===== config.mk =====
export PLATFORM = asap7
export DESIGN_NAME = secded_decoder_pipe
export DESIGN_NICKNAME = d
export VERILOG_FILES = /design/src/rtl/secded_decoder_pipe.sv
export SDC_FILE = /design/constraint.sdc
export NUM_CORES = 1
export LEC_CHECK = 0
export ABC_AREA = 1
export BUFFER_PORTS_ARGS = -buffer_cell BUFx2_ASAP7_75t_R
export CORE_ASPECT_RATIO = 1.75
export CORE_MARGIN = 2
export CORE_UTILIZATION = 55
export CORNER = BC
export CTS_CLUSTER_DIAMETER = 8
export DETAILED_ROUTE_END_ITERATION = 8
export HOLD_SLACK_MARGIN = 5.0
export PLACE_DENSITY = 0.79
export SYNTH_ARGS = -nofsm -noshare
export SYNTH_HDL_FRONTEND = slang
export SYNTH_SLANG_ARGS = --single-unit

===== constraint.sdc =====
# times in ps, capacitances in fF
create_clock -name clk -period 285 [get_ports clk]
set_clock_uncertainty 5 [all_clocks]
set_input_delay 14.25 -clock clk [delete_from_list [all_inputs] [get_ports clk]]
set_output_delay 14.25 -clock clk [all_outputs]
set_load 2 [all_outputs]

===== src/rtl/secded_decoder_pipe.sv =====
// Two-stage pipelined Hamming SECDED decoder with valid/ready handshakes and saturating error counters.
// Optional build macro SECDED_ERR_INJECT_EN adds inj_mask, XORed into in_code on acceptance.
module secded_decoder_pipe #(
    parameter  int DATA_W = 8,
    parameter  int CNT_W  = 16,
    // Least p with 2^p >= DATA_W+p+1, found by iterating p = clog2(DATA_W+p+1) upward from a lower bound
    localparam int PAR_W0 = $clog2(DATA_W + 1),
    localparam int PAR_W1 = $clog2(DATA_W + PAR_W0 + 1),
    localparam int PAR_W2 = $clog2(DATA_W + PAR_W1 + 1),
    localparam int PAR_W  = $clog2(DATA_W + PAR_W2 + 1),
    localparam int CODE_W = DATA_W + PAR_W + 1
) (
    input  logic              clk,
    input  logic              rst_n,
    input  logic              in_valid,
    output logic              in_ready,
    input  logic [CODE_W-1:0] in_code,
    output logic              out_valid,
    input  logic              out_ready,
    output logic [DATA_W-1:0] out_data,
    output logic [PAR_W-1:0]  out_syndrome,
    output logic [1:0]        out_err_type,
    input  logic              cnt_clr,
`ifdef SECDED_ERR_INJECT_EN
    input  logic [CODE_W-1:0] inj_mask,
`endif
    output logic [CNT_W-1:0]  cnt_corr,
    output logic [CNT_W-1:0]  cnt_uncorr
);

    localparam logic [CNT_W-1:0] CNT_MAX = {CNT_W{1'b1}};

    // Hamming position of the k-th data bit: the k-th non-power-of-two position from 3 upward
    function automatic int data_pos(input int k);
        int n;
        int pos;
        n   = 0;
        pos = 0;
        for (int q = 3; q < CODE_W; q++) begin
            if ((q & (q - 1)) != 0) begin
                if (n == k) pos = q;
                n++;
            end
        end
        return pos;
    endfunction

    logic [CODE_W-1:0] code_in;
    logic [PAR_W-1:0]  syn_c;
    logic              par_bad_c;

    logic              s1_valid;
    logic [CODE_W-2:0] s1_code;
    logic [PAR_W-1:0]  s1_syn;
    logic              s1_par_bad;

    logic              s1_adv;
    logic              in_fire;
    logic              out_fire;

    logic [CODE_W-2:0] fixed_c;
    logic [DATA_W-1:0] data_c;
    logic [1:0]        err_c;

`ifdef SECDED_ERR_INJECT_EN
    assign code_in = in_code ^ inj_mask;
`else
    assign code_in = in_code;
`endif

    assign s1_adv   = s1_valid && (!out_valid || out_ready);
    assign in_ready = !s1_valid || s1_adv;
    assign in_fire  = in_valid && in_ready;
    assign out_fire = out_valid && out_ready;

    always_comb begin
        syn_c = '0;
        for (int p = 1; p < CODE_W; p++) begin
            if (code_in[p-1]) syn_c = syn_c ^ PAR_W'(p);
        end
        par_bad_c = ^code_in;
    end

    // Classify, then flip the addressed position only for a genuine single-bit error
    always_comb begin
        fixed_c = s1_code;
        err_c   = 2'b11;
        data_c  = '0;
        if (s1_syn == '0) begin
            err_c = s1_par_bad ? 2'b01 : 2'b00;
        end else if (s1_par_bad && int'(s1_syn) <= CODE_W - 1) begin
            err_c = 2'b10;
            for (int p = 1; p < CODE_W; p++) begin
                if (PAR_W'(p) == s1_syn) fixed_c[p-1] = ~s1_code[p-1];
            end
        end
        for (int k = 0; k < DATA_W; k++) begin
            data_c[k] = fixed_c[data_pos(k) - 1];
        end
    end

    always_ff @(posedge clk or negedge rst_n) begin
        if (!rst_n) begin
            s1_valid   <= 1'b0;
            s1_code    <= '0;
            s1_syn     <= '0;
            s1_par_bad <= 1'b0;
        end else if (in_fire) begin
            s1_valid   <= 1'b1;
            s1_code    <= code_in[CODE_W-2:0];
            s1_syn     <= syn_c;
            s1_par_bad <= par_bad_c;
        end else if (s1_adv) begin
            s1_valid   <= 1'b0;
        end
    end

    always_ff @(posedge clk or negedge rst_n) begin
        if (!rst_n) begin
            out_valid    <= 1'b0;
            out_data     <= '0;
            out_syndrome <= '0;
            out_err_type <= 2'b00;
        end else if (s1_adv) begin
            out_valid    <= 1'b1;
            out_data     <= data_c;
            out_syndrome <= s1_syn;
            out_err_type <= err_c;
        end else if (out_ready) begin
            out_valid    <= 1'b0;
        end
    end

    // Counters track delivered results, so a stalled word is counted once, when it leaves
    always_ff @(posedge clk or negedge rst_n) begin
        if (!rst_n) begin
            cnt_corr   <= '0;
            cnt_uncorr <= '0;
        end else if (cnt_clr) begin
            cnt_corr   <= '0;
            cnt_uncorr <= '0;
        end else if (out_fire) begin
            if ((out_err_type == 2'b01 || out_err_type == 2'b10) && cnt_corr != CNT_MAX)
                cnt_corr <= cnt_corr + 1'b1;
            if (out_err_type == 2'b11 && cnt_uncorr != CNT_MAX)
                cnt_uncorr <= cnt_uncorr + 1'b1;
        end
    end

endmodule


==> results of run 1 <==
per-stage QoR:
step | instances | cell area [sq um] | util [%] | setup slack (ps)
2_1_floorplan | 476 | 60.51 | - | 72.93
3_3_place_gp | 632 | 67.27 | 66.31 | 53.82
3_5_place_dp | 632 | 67.27 | 66.31 | 49.68
4_1_cts | 681 | 71.33 | 70.31 | 46.06
5_1_grt | 682 | 71.40 | 70.38 | 35.71
6_report | 682 | 71.40 | 70.38 | 45.01
per-layer routing:
layer	wire length, microns	vias to the layer above	GRT usage [%]	share of wire [%]
M3	670	186	16.91	57
M4	107	51	3.043	9.1
M2	345	2234	11.99	29
M1	-	1574	-	-
M6	0	0	0	0
M5	50	0	2.395	4.3
M7	0	-	0	0
cell families after synthesis:
family                    count (synthesis)
AOI/OAI and AO/OA                        77
xor gates and xnor gates                 42
buffers and inverters                    74
DFF                                      61
other                                     1
and+or+nand+nor                         161
area by class of cell:
cell class                 instances  area [sq um]  share of cell area, %
clock buffer                      13         1.414                  1.981
clock inverter                     3        0.2333                 0.3267
inverter                          63         2.829                  3.962
multi-input combinational        280         30.71                  43.01
sequential                        61         23.12                  32.39
tap                               98         2.858                  4.002
tie                               61         2.668                  3.737
timing repair buffer             103         7.567                  10.60
registers in the layout, summed over array words and instances, names as in the netlist:
name	count
s1_syn	4
out_err_type	2
out_syndrome	4
s1_code	8
s1_valid	1
s1_par_bad	1
cnt_corr	16
out_data	8
cnt_uncorr	16
out_valid	1
cells in the final DEF, fill, tap and decap left out, drive strengths merged:
cell type | Yosys | final
NAND3 | 11 | 11
AND4 | 4 | 4
AO21 | 36 | 36
AOI21 | 10 | 10
AND2 | 23 | 23
DFFASRHQN | 61 | 61
TIEHI | 1 | 61
BUF | 11 | 116
NOR3 | 1 | 1
NOR2 | 57 | 57
NAND2 | 48 | 48
AOI22 | 1 | 1
INV | 63 | 66
XNOR2 | 2 | 2
OA21 | 7 | 7
AND3 | 6 | 6
OAI21 | 23 | 23
OR5 | 7 | 7
XOR2 | 40 | 40
OR4 | 4 | 4
what timing repair did:
item / CTS / global route
hold buffers: 33 / 1
gates resized for setup: 0 / 0
endpoints found under the hold margin: 23 / 4
setup endpoints to repair: 0 / 0
worst max path at each step:
stage | end | depth (start not counted)
global route | cnt_corr[9]$_DFFE_PN0P_ | 6
finish | cnt_corr[9]$_DFFE_PN0P_ | 6
CTS | cnt_corr[9]$_DFFE_PN0P_ | 6
detailed placement | cnt_corr[9]$_DFFE_PN0P_ | 6
global placement | cnt_corr[2]$_DFFE_PN0P_ | 6
floorplan | cnt_corr[12]$_DFFE_PN0P_ | 8
power breakdown:
group / leakage [nW] / total [mW] / switching (mW) / internal, mW
combinational: 27.9 / 0.393 / 0.202 / 0.191
sequential: 6.56 / 0.365 / 0.0589 / 0.306
clock: 1.24 / 0.240 / 0.119 / 0.121
==> impl_metrics.ini, run 1 <==
[status]
status = completed

[timing]
drv_slew = 0
min_period_over_period_pct = 84.21
tns_ps = 0
max_freq_mhz = 4167
hold_ws_ps = 5.793
tightest_slew_ps = 218.3
slew_headroom_pct = 31.79
fin_crit_ps = 240.0
hold_violations = 0
setup_viol = 0
rsz0062_at_grt = false

[global_route]
overflow = 0
grt_pass1_wl_microns = 1910
grt_pass1_vias = 4040
track_usage_pct = 7.137
grt_max_degree = 62

[logic_synthesis]
synth_seq_area_share_pct = 39.95
yosysWarnings = 1
yosysMostFrequentCell = DFFASRHQNx1
synth_cell_types = 28
synth_comb_area_leader = simple AND/OR/NAND/NOR gates
yosysTopAreaCell = DFFASRHQNx1
ys_seq_elements = 61
yosys-top-cells-area = DFFASRHQNx1 40%, XOR2x2 11%, NOR2x1 7.6%, NAND2x1 6.2%, AO21x1 5.4%
synth_top_area_share_pct = 39.95
synth_commonest_cells = 61 x DFFASRHQNx1, 60 x INVx1, 50 x NOR2x1
avgSynthCellArea_sq_um = 0.1391
syn_inst = 416
synth_xor_area_share_pct = 11.64
synth_compound_area_share_pct = 13.58
synth_area_sq_um = 57.88
async_flop_share_pct = 100.0
synth-adder-area-share_pct = 0
synth_ff_type = DFFASRHQNx1
synth-simple-area-share_pct = 27.83

[setup_path]
rr_startpoint = cnt_corr[1]$_DFFE_PN0P_
cp.arrival_ps = 266
worstPathRequired_ps = 311
ff2ff_setup_slack_ps = 45
endpoint_kind = flop
cp_common_cell = NOR2x2
critPathTopFamily = simple AND/OR/NAND/NOR gates
cp_slowest_stage_delay_ps = 58
startpoint_type = flop
critPathBufInv = 0
worstSetupPathType = flop to flop
crit_chain = NOR2x2 > AND4x2 > AOI21x1 > NOR2x2 > NAND2x1 > OAI21x1
r2r_cells = 6
worstReg2RegEnd = cnt_corr[9]$_DFFE_PN0P_
crit_start = cnt_corr[1]$_DFFE_PN0P_
cp_max_fo = 13
cp_slowest_cell = DFFASRHQNx1

[layout]
drive_gt1_share_pct = 35.79
antenna_cells = 0
syn_to_final_growth_pct = 23.35
fin_nets = 597
fillerInstances = 558

[place]
gp_congestion = 0.6038
dp_hpwl_microns = 890.4
port_buffers = 65

[routing]
wl_per_cell_microns = 1.720
drt_iter0_drc = 101
dr_total_vias = 4045
postRouteAntennaNets = 0
vias_per_cell = 5.931
drc = 0
routed_wl_microns = 1173
drt_first_pass_iters = 4

[clock_tree]
cts_num_sinks = 61
cts_made_buffers = 9
clockBufferDepth = 2
cts_tree = built
cts-root-buf = BUFx4
htree_levels = 3
clk_latency_ps = 46
post_cts.repair.setup_buffers = 0
clk_pin_slew_ps = 16

[floorplan]
die_y_microns = 17.57
dieArea_sq_um = 206.5
core_area_sq_um = 101.4
fp.dieW_microns = 11.75
ios = 66
initial_core_util_pct = 57.06
rows = 49

[pwr]
power.density_nw_per_um2 = 13970
total_power_mw = 0.9978
ir_worst_vdd_mv = 3.757
p_leak_nw = 35.71

[run]
drv_cap = 0

[worst_hold_path]
min_path_type = primary input to asynchronous set/reset pin
No activity file was read; power rests on OpenSTA's default activity.
==> inputs of run 2 (changes only) <==
==> constraint.sdc (replaced) <==
# times in ps, capacitances in fF
create_clock -name clk -period 240 [get_ports clk]
set_clock_uncertainty 5 [all_clocks]
set_input_delay 12 -clock clk [delete_from_list [all_inputs] [get_ports clk]]
set_output_delay 12 -clock clk [all_outputs]
set_load 2 [all_outputs]
==> impl_metrics.ini, run 2 (synthesis gave the netlist of run 1 again) <==
[status]
status = completed

[global_route]
grt_max_degree = 42
grt_pass1_vias = 4023
grt_pass1_wl_microns = 1919
track_usage_pct = 7.254
overflow = 0

[worst_hold_path]
min_path_type = primary input to flop
hp-start = out_ready
holdPathStages = 5
min_to = out_valid$_DFFE_PN0P_

[layout]
fin_nets = 607
layout_commonest_cell = BUFx2
syn_to_final_growth_pct = 25.49
final_cell_mix = 107 x BUFx2, 61 x DFFASRHQNx1, 61 x TIEHIx1
fillerInstances = 549
final_area_sq_um = 72.64
reg_top3 = cnt_corr: 16 flops, cnt_uncorr: 16 flops
antenna_cells = 0
post-route-util_pct = 71.60
drive_gt1_share_pct = 36.87

[routing]
vias_per_cell = 5.824
drt_iter0_drc = 85
postRouteAntennaNets = 0
drc = 0
wl_per_cell_microns = 1.725
routed_wl_microns = 1194
drt_first_pass_iters = 4
dr_total_vias = 4030

[setup_path]
worstReg2RegEnd = cnt_uncorr[10]$_DFFE_PN0P_
cp_max_fo = 12
endpoint_kind = flop
rr_startpoint = cnt_uncorr[0]$_DFFE_PN0P_
cp.arrival_ps = 250
r2r_cells = 8
startpoint_type = flop
worstPathRequired_ps = 267
worstSetupPathType = flop to flop
ff2ff_setup_slack_ps = 17

[timing]
tns_ps = 0
max_freq_mhz = 4494
min_period_over_period_pct = 92.72
drv_slew = 0
slew_headroom_pct = 78.37
fin_crit_ps = 222.5
setup_viol = 0
hold_violations = 0
tightest_slew_ps = 69.21
rsz0062_at_grt = false

[clock_tree]
cts_num_sinks = 61
clk_latency_ps = 46
htree_levels = 3
cts_made_buffers = 9
clockBufferDepth = 2
cts_tree = built
cts-root-buf = BUFx4
clk_pin_slew_ps = 16

[run]
drv_cap = 0

[pwr]
power.density_nw_per_um2 = 17360
p_leak_nw = 36.94
ir_worst_vdd_mv = 5.007
total_power_mw = 1.261

[floorplan]
ios = 66
fp.dieW_microns = 11.75
die_y_microns = 17.57
dieArea_sq_um = 206.5
core_area_sq_um = 101.4
rows = 49
initial_core_util_pct = 57.06

[place]
port_buffers = 65
dp_hpwl_microns = 924
gp_congestion = 0.5815
place_area_sq_um = 67.68
-- run 2: worst max-delay path by stage --
stage,depth (start not counted),startpoint,slack [ps],end
2_1_floorplan,8,cnt_corr[1]$_DFFE_PN0P_,28,cnt_corr[12]$_DFFE_PN0P_
3_3_place_gp,8,cnt_uncorr[0]$_DFFE_PN0P_,27,cnt_uncorr[10]$_DFFE_PN0P_
3_5_place_dp,8,cnt_uncorr[0]$_DFFE_PN0P_,21,cnt_uncorr[10]$_DFFE_PN0P_
4_1_cts,8,cnt_uncorr[0]$_DFFE_PN0P_,19,cnt_uncorr[10]$_DFFE_PN0P_
5_1_grt,8,cnt_uncorr[0]$_DFFE_PN0P_,12,cnt_uncorr[10]$_DFFE_PN0P_
6_report,8,cnt_uncorr[0]$_DFFE_PN0P_,17,cnt_uncorr[10]$_DFFE_PN0P_
-- run 2: metal layers --
| layer | GRT usage [%] | part of all wire [%] | vias to the layer above | routed length (microns) |
|---|---|---|---|---|
| M4 | 2.984 | 8.8 | 46 | 105 |
| M2 | 12.34 | 30 | 2202 | 355 |
| M7 | 0 | 0 | - | 0 |
| M6 | 0 | 0 | 0 | 0 |
| M3 | 17.06 | 57 | 188 | 681 |
| M1 | - | - | 1594 | - |
| M5 | 2.552 | 4.2 | 0 | 50 |
-- run 2: stage by stage --
step                      hold slack, ps  setup WS [ps]  cells
after global placement             25.16          27.19    636
after global routing               5.771          12.42    692
after CTS                          5.277          19.05    692
after floorplan                   -9.904          27.93    476
final                              6.833          17.48    692
after detailed placement           25.08          21.20    636
-- run 2: what timing repair did --
action | 4_1_cts | 5_1_grt
hold endpoints to repair | 88 | 0
resized for setup | 0 | 0
hold buffers | 40 | 0
setup buffers | 0 | 0
-- run 2: critical path, cell delays in order, from the launching register on --
cell	delay, ps
DFFASRHQNx1	54
NOR2x2	18
NAND2x1	26
NOR2x2	21
AOI21x1	13
BUFx3	26
NAND2x1	14
XOR2x2	23
NOR2x1	7
-- run 2: final cells by class --
class	instances	area [sq um]	area share, %
clock buffer	15	1.939	2.670
clock inverter	1	0.1021	0.1405
inverter	63	2.829	3.894
multi-input combinational	280	30.71	42.27
sequential	61	23.12	31.83
tap	98	2.858	3.934
tie	61	2.668	3.673
timing repair buffer	113	8.413	11.58
-- run 2: report_power, final --
part	internal [mW]	switching [mW]	total, mW	leakage [nW]
sequential	0.362	0.0694	0.432	6.56
clock	0.205	0.143	0.348	1.69
combinational	0.235	0.246	0.480	28.7
total	0.802	0.458	1.26	36.9
